--- src/rtl/dotacc_pkg.sv ---
// Shared types and width helpers for the dot-product accumulator.
package dotacc_pkg;

  localparam int unsigned BEATS_W = 16;

  typedef enum logic [1:0] {
    IDLE   = 2'd0,
    ACCUM  = 2'd1,
    OUTPUT = 2'd2
  } state_e;

  function automatic int unsigned clog2(input int unsigned v);
    int unsigned r;
    r = 0;
    while ((64'd1 << r) < 64'(v)) r++;
    return r;
  endfunction

  // Accumulator width: product width plus per-beat reduction growth plus guard bits.
  function automatic int unsigned acc_width(input int unsigned w, input int unsigned n,
                                            input int unsigned guard);
    return 2 * w + clog2(n) + guard;
  endfunction

endpackage

--- src/rtl/dot_product_accumulator_if.sv ---
// Beat input and result output handshakes of the dot-product accumulator.
interface dot_product_accumulator_if #(
  parameter int unsigned W     = 8,
  parameter int unsigned N     = 8,
  parameter int unsigned M     = 2,
  parameter int unsigned ACC_W = 27
);
  logic                          in_valid;
  logic                          in_ready;
  logic                          in_last;
  logic [M*N*2*W-1:0]            in_products;
  logic                          out_valid;
  logic                          out_ready;
  logic [M*ACC_W-1:0]            out_sums;
  logic [M-1:0]                  out_overflow;
  logic [dotacc_pkg::BEATS_W-1:0] out_beats;

  modport master (
    output in_valid, in_last, in_products, out_ready,
    input  in_ready, out_valid, out_sums, out_overflow, out_beats
  );

  modport slave (
    input  in_valid, in_last, in_products, out_ready,
    output in_ready, out_valid, out_sums, out_overflow, out_beats
  );
endinterface

--- src/rtl/dotacc_lane.sv ---
// One lane's running sum; clamps and flags on carry-out when DOTACC_SATURATE_EN is defined,
// otherwise wraps modulo 2^ACC_W with the overflow flag tied low.
module dotacc_lane #(
  parameter int unsigned P_W   = 16,
  parameter int unsigned ACC_W = 27
) (
  input  logic             clk,
  input  logic             rst_n,
  input  logic             add_en,
  input  logic             clr,
  input  logic [P_W-1:0]   product,
  output logic [ACC_W-1:0] acc,
  output logic             ovf
);

  logic [ACC_W-1:0] acc_q, acc_d;

  always_ff @(posedge clk or negedge rst_n) begin
    if (!rst_n) acc_q <= '0;
    else        acc_q <= acc_d;
  end

`ifdef DOTACC_SATURATE_EN
  localparam int unsigned SUM_W = ACC_W + 1;

  logic [SUM_W-1:0] sum_c;
  logic             ovf_q, ovf_d;

  // Extra top bit captures the carry that triggers the clamp.
  always_comb begin
    acc_d = acc_q;
    ovf_d = ovf_q;
    sum_c = SUM_W'(acc_q) + SUM_W'(product);
    if (clr) begin
      acc_d = '0;
      ovf_d = 1'b0;
    end else if (add_en) begin
      if (sum_c[ACC_W]) begin
        acc_d = '1;
        ovf_d = 1'b1;
      end else begin
        acc_d = sum_c[ACC_W-1:0];
      end
    end
  end

  always_ff @(posedge clk or negedge rst_n) begin
    if (!rst_n) ovf_q <= 1'b0;
    else        ovf_q <= ovf_d;
  end

  assign ovf = ovf_q;
`else
  always_comb begin
    acc_d = acc_q;
    if (clr)         acc_d = '0;
    else if (add_en) acc_d = acc_q + ACC_W'(product);
  end

  assign ovf = 1'b0;
`endif

  assign acc = acc_q;

endmodule

--- src/rtl/dot_product_accumulator.sv ---
// Reduces M lanes of N products per beat into per-lane sums across beats until a last beat.
// Optional saturation on lane overflow: define DOTACC_SATURATE_EN.
module dot_product_accumulator
  import dotacc_pkg::*;
#(
  parameter int unsigned W     = 8,
  parameter int unsigned N     = 8,
  parameter int unsigned M     = 2,
  parameter int unsigned GUARD = 8
) (
  input logic                      clk,
  input logic                      rst_n,
  dot_product_accumulator_if.slave bus
);

  localparam int unsigned P_W   = 2 * W;
  localparam int unsigned ACC_W = acc_width(W, N, GUARD);
  localparam int unsigned IDX_W = (N > 1) ? clog2(N) : 1;
  localparam int unsigned BUF_W = M * N * P_W;

  state_e             state_q, state_d;
  logic [IDX_W-1:0]   idx_q, idx_d;
  logic               last_q, last_d;
  logic [BUF_W-1:0]   buf_q, buf_d;
  logic [BEATS_W-1:0] beats_q, beats_d;
  logic               in_ready_q, in_ready_d;
  logic               out_valid_q, out_valid_d;
  logic               add_en_c, clr_c;

  always_ff @(posedge clk or negedge rst_n) begin
    if (!rst_n) begin
      state_q     <= IDLE;
      idx_q       <= '0;
      last_q      <= 1'b0;
      buf_q       <= '0;
      beats_q     <= '0;
      in_ready_q  <= 1'b1;
      out_valid_q <= 1'b0;
    end else begin
      state_q     <= state_d;
      idx_q       <= idx_d;
      last_q      <= last_d;
      buf_q       <= buf_d;
      beats_q     <= beats_d;
      in_ready_q  <= in_ready_d;
      out_valid_q <= out_valid_d;
    end
  end

  // Handshake flags are registered from the next state so they line up with state_q.
  always_comb begin
    state_d  = state_q;
    idx_d    = idx_q;
    last_d   = last_q;
    buf_d    = buf_q;
    beats_d  = beats_q;
    add_en_c = 1'b0;
    clr_c    = 1'b0;
    unique case (state_q)
      IDLE: begin
        if (bus.in_valid && in_ready_q) begin
          buf_d   = bus.in_products;
          last_d  = bus.in_last;
          idx_d   = '0;
          if (beats_q != '1) beats_d = beats_q + BEATS_W'(1);
          state_d = ACCUM;
        end
      end
      ACCUM: begin
        add_en_c = 1'b1;
        idx_d    = idx_q + IDX_W'(1);
        if (idx_q == IDX_W'(N - 1)) begin
          idx_d   = '0;
          state_d = last_q ? OUTPUT : IDLE;
        end
      end
      OUTPUT: begin
        if (bus.out_ready) begin
          clr_c   = 1'b1;
          beats_d = '0;
          state_d = IDLE;
        end
      end
      default: state_d = IDLE;
    endcase
    in_ready_d  = (state_d == IDLE);
    out_valid_d = (state_d == OUTPUT);
  end

  for (genvar i = 0; i < M; i++) begin : g_lane
    logic [P_W-1:0]   prod_c;
    logic [ACC_W-1:0] acc;
    logic             ovf;

    assign prod_c = buf_q[P_W * (i * N + int'(idx_q)) +: P_W];

    dotacc_lane #(
      .P_W   (P_W),
      .ACC_W (ACC_W)
    ) u_lane (
      .clk     (clk),
      .rst_n   (rst_n),
      .add_en  (add_en_c),
      .clr     (clr_c),
      .product (prod_c),
      .acc     (acc),
      .ovf     (ovf)
    );

    assign bus.out_sums[i*ACC_W +: ACC_W] = acc;
    assign bus.out_overflow[i]            = ovf;
  end

  assign bus.in_ready  = in_ready_q;
  assign bus.out_valid = out_valid_q;
  assign bus.out_beats = beats_q;

endmodule
--- src/flat_wrapper.sv ---
// flat-port wrapper written by rule: the top's interface ports become plain ports
module dot_product_accumulator_flat import dotacc_pkg::*;
#(
  parameter int unsigned W     = 8,
  parameter int unsigned N     = 8,
  parameter int unsigned M     = 2,
  parameter int unsigned GUARD = 8
)
  (clk, rst_n, bus_in_valid, bus_in_last, bus_in_products, bus_out_ready, bus_in_ready, bus_out_valid, bus_out_sums, bus_out_overflow, bus_out_beats);
  dot_product_accumulator_if #(.W(W), .N(N), .M(M)) bus_i ();
  input logic clk;
  input logic rst_n;
  input wire logic [$bits(bus_i.in_valid)-1:0] bus_in_valid;
  input wire logic [$bits(bus_i.in_last)-1:0] bus_in_last;
  input wire logic [$bits(bus_i.in_products)-1:0] bus_in_products;
  input wire logic [$bits(bus_i.out_ready)-1:0] bus_out_ready;
  output wire logic [$bits(bus_i.in_ready)-1:0] bus_in_ready;
  output wire logic [$bits(bus_i.out_valid)-1:0] bus_out_valid;
  output wire logic [$bits(bus_i.out_sums)-1:0] bus_out_sums;
  output wire logic [$bits(bus_i.out_overflow)-1:0] bus_out_overflow;
  output wire logic [$bits(bus_i.out_beats)-1:0] bus_out_beats;
  assign bus_i.in_valid = bus_in_valid;
  assign bus_i.in_last = bus_in_last;
  assign bus_i.in_products = bus_in_products;
  assign bus_i.out_ready = bus_out_ready;
  assign bus_in_ready = bus_i.in_ready;
  assign bus_out_valid = bus_i.out_valid;
  assign bus_out_sums = bus_i.out_sums;
  assign bus_out_overflow = bus_i.out_overflow;
  assign bus_out_beats = bus_i.out_beats;
  dot_product_accumulator #(.W(W), .N(N), .M(M), .GUARD(GUARD)) u_core (.clk(clk), .rst_n(rst_n), .bus(bus_i));
endmodule
--- config.mk ---
export PLATFORM = asap7
export DESIGN_NAME = dot_product_accumulator_flat
export DESIGN_NICKNAME = d
export VERILOG_FILES = /design/src/rtl/dotacc_pkg.sv /design/src/rtl/dot_product_accumulator_if.sv /design/src/rtl/dotacc_lane.sv /design/src/rtl/dot_product_accumulator.sv /design/src/flat_wrapper.sv
export SDC_FILE = /design/constraint.sdc
export NUM_CORES = 1
export LEC_CHECK = 0
export ABC_AREA = 1
export BUFFER_PORTS_ARGS = -buffer_cell BUFx2_ASAP7_75t_R
export CAP_MARGIN = 20
export CORE_MARGIN = 1
export CORE_UTILIZATION = 46
export CORNER = BC
export DETAILED_ROUTE_END_ITERATION = 12
export GPL_ROUTABILITY_DRIVEN = 0
export GPL_TIMING_DRIVEN = 0
export PLACE_DENSITY = 0.72
export SYNTH_ARGS = -nofsm -noshare
export SYNTH_HDL_FRONTEND = slang
export SYNTH_HIERARCHICAL = 1
export SYNTH_MINIMUM_KEEP_SIZE = 0
export SYNTH_SLANG_ARGS = --single-unit
--- constraint.sdc ---
# times in ps, capacitances in fF
create_clock -name clk -period 770 [get_ports clk]
set_input_delay 115.5 -clock clk [delete_from_list [all_inputs] [get_ports clk]]
set_output_delay 115.5 -clock clk [all_outputs]
set_load 1 [all_outputs]
==> flow_summary.yaml, run 1 <==
power:
  ir_drop_v: 0.00414
  p_seq_frac: 0.245
  leakage_nw: 168
  clock_power_share: 0.101
  p_per_area_nw_per_um2: 14200
  intPower_w: 0.00277
  power.switching_w: 0.00219
  finalPower_w: 0.00497
  swShare: 0.441
  p_comb_frac: 0.655
clock_network:
  cts-root-buf: "BUFx8"
  hold_buffers: 0
  clk_pin_slew_ps: 14
  cts_tree: "done"
  cts_max_level: 1
  cts_setup_buffers: 0
  cts_buffers: 19
  cts.sinks: 333
  clock_latency_ps: 70
  cts_buffer_depth: 3
  ctsResizeCount: 0
sta:
  finalSetupViolCount: 0
  rsz0062_at_grt: "no"
  fin_crit_sh: 0.493
  fin_ws_ps: 390
  hold_viol: 0
  skew_ps: 8.19
  slew_headroom: 0.0420
  holdWs_ps: 42.2
  max_freq_ghz: 2.63
  fin_tns_setup_ps: 0
  fin_crit_ps: 380
  worstMarginPinSlew_ps: 307
  finalMaxSlewViolations: 0
critical_path:
  crit_type: "flip-flop to flip-flop"
  crit_arrival_ps: 432
  worstSetupEndpointType: "flip-flop"
  required_ps: 822
  start_kind: "flip-flop"
  path_max_fanout: 10
routing:
  route.m4.wl_mm: 1.11
  dr.pass1.iters: 6
  wl_m3_mm: 3.94
  wirelength_m2_mm: 2.79
  drcViolationCount: 0
  wirelength_mm: 8.13
  via_count: 23300
  ant_nets: 0
  drt_iter0_drc: 647
  vias_per_cell: 7.38
  wl_per_cell_um: 2.58
logic_synthesis:
  ys_warn_count: 35
  seq_area_frac_synth: 0.427
  synthFlopType: "DFFASRHQNx1"
  avgSynthCellArea_um2: 0.133
  syn_area_um2: 296
  ys_ff_latch: 333
  postSynthCellCount: 2224
  synth_cell_types: 41
  synth_async_sr_flop_share: 1.00
global_route:
  grt_usage: 0.129
  grt_pass1_wl_mm: 11.9
  use_m4: 0.0364
  grt.m2_usage: 0.305
  grtUsagem3: 0.264
  overflow: 0
  grt_pass1_vias: 21200
  busiest_layer: "M2"
  grt_max_degree: 103
placement:
  io_buffers: 332
  place_inst: 3122
  place_hpwl_mm: 6.59
  dp_slack_ps: 398
die:
  fp.coreArea_um2: 636
  fp.dieH_um: 27.4
  die_x_um: 27.4
  row_count: 93
  io_pins: 335
  initial_utilization: 0.465
  dieArea_um2: 748
layout:
  final_layout_size_suffix_gt1_frac: 0.293
  stdcell_count: 3155
  antenna_cells: 0
  final_common_cell: "BUFx2"
  area_delta_synth_final_pct: 18.4
  nets: 3173
  most-common-layout-cells: "BUFx2 (469), INVx1 (353), DFFASRHQNx1 (333), TIEHIx1 (333), AO21x1 (291)"
run:
  maxCapViolCount: 0
worst_hold_path:
  min_path_type: "flip-flop to flip-flop"
outcome:
  status: "completed"
[layer usage]
metal | vias up | share of wire
M1 | 8353 | -
M2 | 12900 | 0.34
M3 | 1772 | 0.48
M4 | 276 | 0.14
M5 | 0 | 0.036
M6 | 0 | 0
M7 | - | 0
[logic make-up after synthesis]
family,count (synthesis),synth area share
AOI/OAI and AO/OA,703,0.255
xor gates and xnor gates,72,0.0392
adders and majority gates,4,0.00227
buffers and inverters,526,0.0940
DFF,333,0.427
other,5,0.000740
and+or+nand+nor,581,0.182
[power groups by stage]
stage	Combinational [W]	Sequential [W]	Clock, W
after CTS	0.00324	0.00122	0.000500
after detailed placement	0.00323	0.00123	0
after global placement	0.00319	0.00124	0
final	0.00325	0.00121	0.000500
after global routing	0.00338	0.00123	0.000517
after floorplan	0.00277	0.00121	0
[path summary, 6_finish.rpt]
check,startpoint,end,slack [ps],cells past startpoint
min in group asynchronous,rst_n,u_core/g_lane[0].u_lane/acc[24],48,1
max in group asynchronous,rst_n,u_core/bus.in_ready,480,3
max,u_core/idx_q[1],u_core/g_lane[0].u_lane/acc[18],390,16
min reg2reg,u_core/bus.out_beats[11],u_core/bus.out_beats[11],42,1
max reg2reg,u_core/idx_q[1],u_core/g_lane[0].u_lane/acc[18],390,16
min,u_core/bus.out_beats[11],u_core/bus.out_beats[11],42,1
[worst max-delay path, cell delays in order (launching register included)]
cell         delay (ps)
DFFASRHQNx1          48
INVx1                16
NOR2x1               11
BUFx2                25
BUFx2                29
AO221x1              31
OA22x2               25
INVx1                10
NOR2x1               14
FAx1                 33
NOR2x1               18
OAI21x1              14
OR2x2                19
AOI21x1              16
OAI21x1              24
OAI21x1              15
NOR2x2                8
[layout make-up]
cell class              count  area [µm²]
fillers                  3402         286
multi-input cells        1360         141
flip-flops and latches    333         126
repair buffers            335        25.3
inverters                 386        17.5
tie cells                 335        14.7
plain buffers             140        10.3
clock buffers              27        6.93
well taps                 233        6.79
clock inverters             6        1.05
[through the flow]
| stage | area [µm²] | util |
|---|---|---|
| after floorplan | 310 | - |
| after global placement | 341 | 0.536 |
| after detailed placement | 342 | 0.538 |
| after CTS | 350 | 0.551 |
| after global routing | 350 | 0.551 |
| final | 350 | 0.551 |
[cell usage after synthesis, types with 3 or more instances]
cell	number	area (µm²)
INVx1	353	15.4
AOI21x1	78	9.10
AOI22x1	4	0.583
INVx3	3	0.219
OA21x2	120	12.2
OR2x2	5	0.437
NOR2x2	27	3.94
OAI22x1	8	1.17
AND3x1	248	21.7
NOR2x1	111	9.71
NAND3x1	5	0.802
INVx2	28	1.63
NAND2x1	112	9.80
AO22x1	20	2.62
AND2x4	6	0.875
AND2x2	47	4.11
XNOR2x2	22	3.53
DFFASRHQNx1	333	126
OAI21x1	85	9.91
XOR2x2	46	7.38
OR5x1	3	0.350
AO21x1	291	25.5
OA22x2	30	4.37
BUFx2	135	9.84
BUFx3	4	0.350
TIEHIx1	3	0.131
AOI211x1	4	0.700
AND4x1	6	0.612
NAND2x2	8	1.17
AO221x1	60	8.75
[state kept, by name (all words and copies together) (netlist names)]
signal and count:
u_core/bus.out_valid 1, u_core/state_q 1, u_core/g_lane.u_lane/acc 54, u_core/idx_q 3, u_core/last_q 1, u_core/bus.out_beats 16
u_core/buf_q 256, u_core/bus.in_ready 1
(Power assumes the default switching activity.)
==> run 2, diff against run 1 <==
- clock period: 770 -> 395 ps (I/O delays scaled with it)
==> run 2 against run 1 <==
  * The flow now finishes with violations (max-slew violations)
  * Total power increased by 95%
  * Clock-buffer cell count did not move
  * Sequential share of layout area down 0.17 points
  * Utilization is 0.26 points higher
==> flow_summary.yaml, run 2 (synthesis gave the netlist of run 1 again) <==
run:
  maxCapViolCount: 0
global_route:
  grt_pass1_vias: 21300
  grt_max_degree: 103
  overflow: 0
  grt_usage: 0.129
  grt_pass1_wl_mm: 12.0
clock_network:
  cts-root-buf: "BUFx8"
  cts_buffers: 19
  cts.sinks: 333
  cts_tree: "done"
  clk_pin_slew_ps: 20
  cts_max_level: 1
  cts_setup_buffers: 0
  clock_latency_ps: 70
  cts_buffer_depth: 3
power:
  p_per_area_nw_per_um2: 27500
  p_seq_frac: 0.244
  clock_power_share: 0.101
  p_comb_frac: 0.655
  intPower_w: 0.00541
  finalPower_w: 0.00969
  ir_drop_v: 0.00806
  swShare: 0.441
  leakage_nw: 169
  power.switching_w: 0.00428
layout:
  largest_reg_flops: 256
  area_delta_synth_final_pct: 19.0
  final_layout_size_suffix_gt1_frac: 0.298
  antenna_cells: 0
  nets: 3196
  final_area_um2: 352
  final_common_cell: "BUFx2"
  stdcell_count: 3178
  most-common-layout-cells: "BUFx2 (492), INVx1 (353), DFFASRHQNx1 (333), TIEHIx1 (333), AO21x1 (291)"
  regMostFlops: "u_core/buf_q"
worst_hold_path:
  min_path_type: "input pin to flip-flop"
  whs_path_depth: 3
critical_path:
  crit_arrival_ps: 433
  required_ps: 447
  start_kind: "flip-flop"
  r2r_cells: 16
  path_max_fanout: 10
  worstSetupEndpointType: "flip-flop"
  crit_type: "flip-flop to flip-flop"
routing:
  ant_nets: 0
  drcViolationCount: 0
  drt_iter0_drc: 601
  vias_per_cell: 7.42
  wirelength_mm: 8.15
  via_count: 23600
  wl_per_cell_um: 2.56
  dr.pass1.iters: 4
sta:
  finalMaxSlewViolations: 5
  rsz0062_at_grt: "no"
  fin_crit_ps: 381
  max_freq_ghz: 2.63
  slew_headroom: -0.00295
  worstMarginPinSlew_ps: 321
  hold_viol: 0
  finalSetupViolCount: 0
  skew_ps: 8.45
  fin_crit_sh: 0.963
placement:
  io_buffers: 332
  placed_area_um2: 342
  place_hpwl_mm: 6.59
  place_inst: 3122
die:
  fp.dieH_um: 27.4
  fp.coreArea_um2: 636
  io_pins: 335
  die_x_um: 27.4
  initial_utilization: 0.465
  row_count: 93
  dieArea_um2: 748
outcome:
  violations: "max-slew violations"
  status: "finished with violations"
run 2: power groups by stage:
stage	registers, W	logic, W	clock network [W]
2_1_floorplan	0.00236	0.00540	0
3_3_place_gp	0.00241	0.00622	0
3_5_place_dp	0.00240	0.00629	0
4_1_cts	0.00237	0.00632	0.000974
5_1_grt	0.00239	0.00659	0.00101
6_report	0.00237	0.00634	0.000975
run 2: final cells by class:
| class | instances | area (µm²) |
|---|---|---|
| fill | 3406 | 284 |
| multi-input combinational | 1360 | 141 |
| sequential | 333 | 126 |
| timing repair buffer | 358 | 26.9 |
| inverter | 386 | 17.5 |
| tie | 335 | 14.7 |
| buffer | 140 | 10.3 |
| clock buffer | 27 | 6.93 |
| tap | 233 | 6.79 |
| clock inverter | 6 | 1.05 |
run 2: path summary, 6_finish.rpt:
path,start,end,slack (ps)
hold reg to reg,u_core/bus.out_beats[11],u_core/bus.out_beats[11],42
hold / removal,bus_in_products[15],u_core/buf_q[15],8
setup reg to reg,u_core/idx_q[1],u_core/g_lane[0].u_lane/acc[18],14
min in group asynchronous,rst_n,u_core/g_lane[0].u_lane/acc[23],18
setup / recovery,u_core/idx_q[1],u_core/g_lane[0].u_lane/acc[18],14
max in group asynchronous,rst_n,u_core/bus.in_ready,130
run 2: through the flow:
| step | TNS (ps) | setup WS, ps | util | hold WS [ps] |
|---|---|---|---|---|
| finish | 0 | 14.5 | 0.553 | 8.45 |
| detailed placement | 0 | 23.1 | 0.538 | 42.1 |
| global route | 0 | 2.38 | 0.553 | 7.34 |
| global placement | -30709 | -279 | 0.536 | 40.9 |
| floorplan | 0 | 70.0 | - | 33.5 |
| CTS | 0 | 23.7 | 0.553 | 7.25 |
run 2: repair_timing:
item | 4_1_cts | 5_1_grt
hold endpoints to repair | 53 | 0
gates resized for setup | 0 | 0
hold buffers | 23 | 0
run 2: critical path: stages (launching register included):
cell         delay, ps
DFFASRHQNx1         48
INVx1               16
NOR2x1              11
BUFx2               25
BUFx2               28
AO221x1             31
OA22x2              25
INVx1               10
NOR2x1              13
FAx1                33
NOR2x1              18
OAI21x1             15
OR2x2               19
AOI21x1             16
OAI21x1             25
OAI21x1             15
NOR2x2               8
run 2: metal layers:
metal | global-route usage | wire length, µm
M2 | 0.305 | 2770
M5 | 0.0236 | 281
M7 | 0 | 0
M4 | 0.0362 | 1130
M3 | 0.265 | 3960
M6 | 0 | 0
==> run 3, diff against run 2 <==
- clock period: 395 -> 440 ps (I/O delays scaled with it)
==> run 3 against run 2 <==
  * The run still ends with max-slew violations unresolved
  * Register-to-register slack better by 46 ps
  * Final cell count is 0.69% lower
  * Via count is 1.2% lower
  * Global-route usage is essentially flat
  * Critical path type unchanged
  * Largest cell class unchanged
  * Largest power group unchanged
==> flow_summary.yaml, run 3 (synthesis gave the netlist of run 1 again) <==
clock_network:
  cts-root-buf: "BUFx8"
  clock_latency_ps: 70
  cts.sinks: 333
  cts_buffers: 19
  clk_pin_slew_ps: 16
  cts_buffer_depth: 3
  cts_setup_buffers: 0
  cts_max_level: 1
  cts_tree: "done"
die:
  row_count: 93
  die_x_um: 27.4
  io_pins: 335
  dieArea_um2: 748
  fp.dieH_um: 27.4
  initial_utilization: 0.465
  fp.coreArea_um2: 636
global_route:
  grt_max_degree: 103
  grt_pass1_wl_mm: 11.9
  grt_usage: 0.129
  grt_pass1_vias: 21200
  overflow: 0
run:
  maxCapViolCount: 0
routing:
  wl_per_cell_um: 2.58
  vias_per_cell: 7.38
  via_count: 23300
  wirelength_mm: 8.13
  drt_iter0_drc: 626
  dr.pass1.iters: 4
  drcViolationCount: 0
  ant_nets: 0
layout:
  area_delta_synth_final_pct: 18.4
  antenna_cells: 0
  nets: 3174
  most-common-layout-cells: "BUFx2 (470), INVx1 (353), DFFASRHQNx1 (333), TIEHIx1 (333), AO21x1 (291)"
  largest_reg_flops: 256
  stdcell_count: 3156
  regMostFlops: "u_core/buf_q"
  final_common_cell: "BUFx2"
  final_layout_size_suffix_gt1_frac: 0.293
sta:
  skew_ps: 8.24
  finalMaxSlewViolations: 62
  slew_headroom: -0.130
  fin_crit_sh: 0.862
  rsz0062_at_grt: "no"
  fin_crit_ps: 379
  finalSetupViolCount: 0
  worstMarginPinSlew_ps: 362
  max_freq_ghz: 2.64
  holdWs_ps: 6.81
  hold_viol: 0
power:
  p_seq_frac: 0.245
  clock_power_share: 0.101
  intPower_w: 0.00485
  power.switching_w: 0.00383
  swShare: 0.441
  p_comb_frac: 0.655
  ir_drop_v: 0.00723
  leakage_nw: 168
  p_per_area_nw_per_um2: 24800
placement:
  io_buffers: 332
  place_inst: 3122
  place_hpwl_mm: 6.59
critical_path:
  worstSetupEndpointType: "flip-flop"
  crit_type: "flip-flop to flip-flop"
  start_kind: "flip-flop"
  crit_arrival_ps: 432
  required_ps: 492
  path_max_fanout: 10
outcome:
  violations: "max-slew violations"
  status: "finished with violations"
worst_hold_path:
  min_path_type: "input pin to flip-flop"
-- run 3: worst paths after layout --
kind                                          startpoint                         endpoint  slack (ps)  cells past startpoint
worst max-delay path                     u_core/idx_q[1]  u_core/g_lane[0].u_lane/acc[18]          61                     16
worst min-delay path                bus_in_products[110]                u_core/buf_q[110]           7                      2
worst max register to register           u_core/idx_q[1]  u_core/g_lane[0].u_lane/acc[18]          61                     16
worst min register to register  u_core/bus.out_beats[11]         u_core/bus.out_beats[11]          42                      1
max in group asynchronous                          rst_n              u_core/bus.in_ready         160                      4
min in group asynchronous                          rst_n  u_core/g_lane[0].u_lane/acc[24]          11                      2
-- run 3: repair_timing --
item	in CTS	in global routing
hold endpoints to repair	8	0
gates resized for setup	0	0
hold buffers	1	0
-- run 3: critical path: stages, from the launching register on --
cell and delay (ps):
DFFASRHQNx1 48, INVx1 16, NOR2x1 11, BUFx2 25, BUFx2 28, AO221x1 31
OA22x2 26, INVx1 10, NOR2x1 13, FAx1 33, NOR2x1 18, OAI21x1 14
OR2x2 19, AOI21x1 16, OAI21x1 25, OAI21x1 15, NOR2x2 8
-- run 3: routing by layer --
metal / track usage / vias up / routed length (µm)
M1: - / 8354 / -
M2: 0.305 / 12800 / 2760
M3: 0.264 / 1818 / 3950
M4: 0.0364 / 275 / 1130
M5: 0.0240 / 0 / 289
M6: 0 / 0 / 0
M7: 0 / - / 0
-- run 3: cell type report --
type	instances	area, µm²
Multi-Input combinational cell	1360	141
Timing Repair Buffer	336	25.3
Tie cell	335	14.7
Inverter	386	17.5
Tap cell	233	6.79
Buffer	140	10.3
Clock inverter	6	1.05
Sequential cell	333	126
Fill cell	3401	286
Clock buffer	27	6.93
-- run 3: power groups by stage --
stage | registers [W] | logic [W] | clock network, W
3_5_place_dp | 0.00215 | 0.00564 | 0
4_1_cts | 0.00213 | 0.00567 | 0.000874
2_1_floorplan | 0.00212 | 0.00485 | 0
5_1_grt | 0.00215 | 0.00592 | 0.000904
3_3_place_gp | 0.00217 | 0.00558 | 0
6_report | 0.00213 | 0.00569 | 0.000875
-- run 3: metrics by stage --
step	instance area, µm²	worst slack [ps]	util	TNS, ps	total power [W]
after global placement	341	-240	0.536	-19003	0.00775
after CTS	350	68.7	0.551	0	0.00867
after detailed placement	342	68.1	0.538	0	0.00780
after global routing	350	47.4	0.551	0	0.00897
final	350	60.7	0.551	0	0.00869
after floorplan	310	115	-	0	0.00697
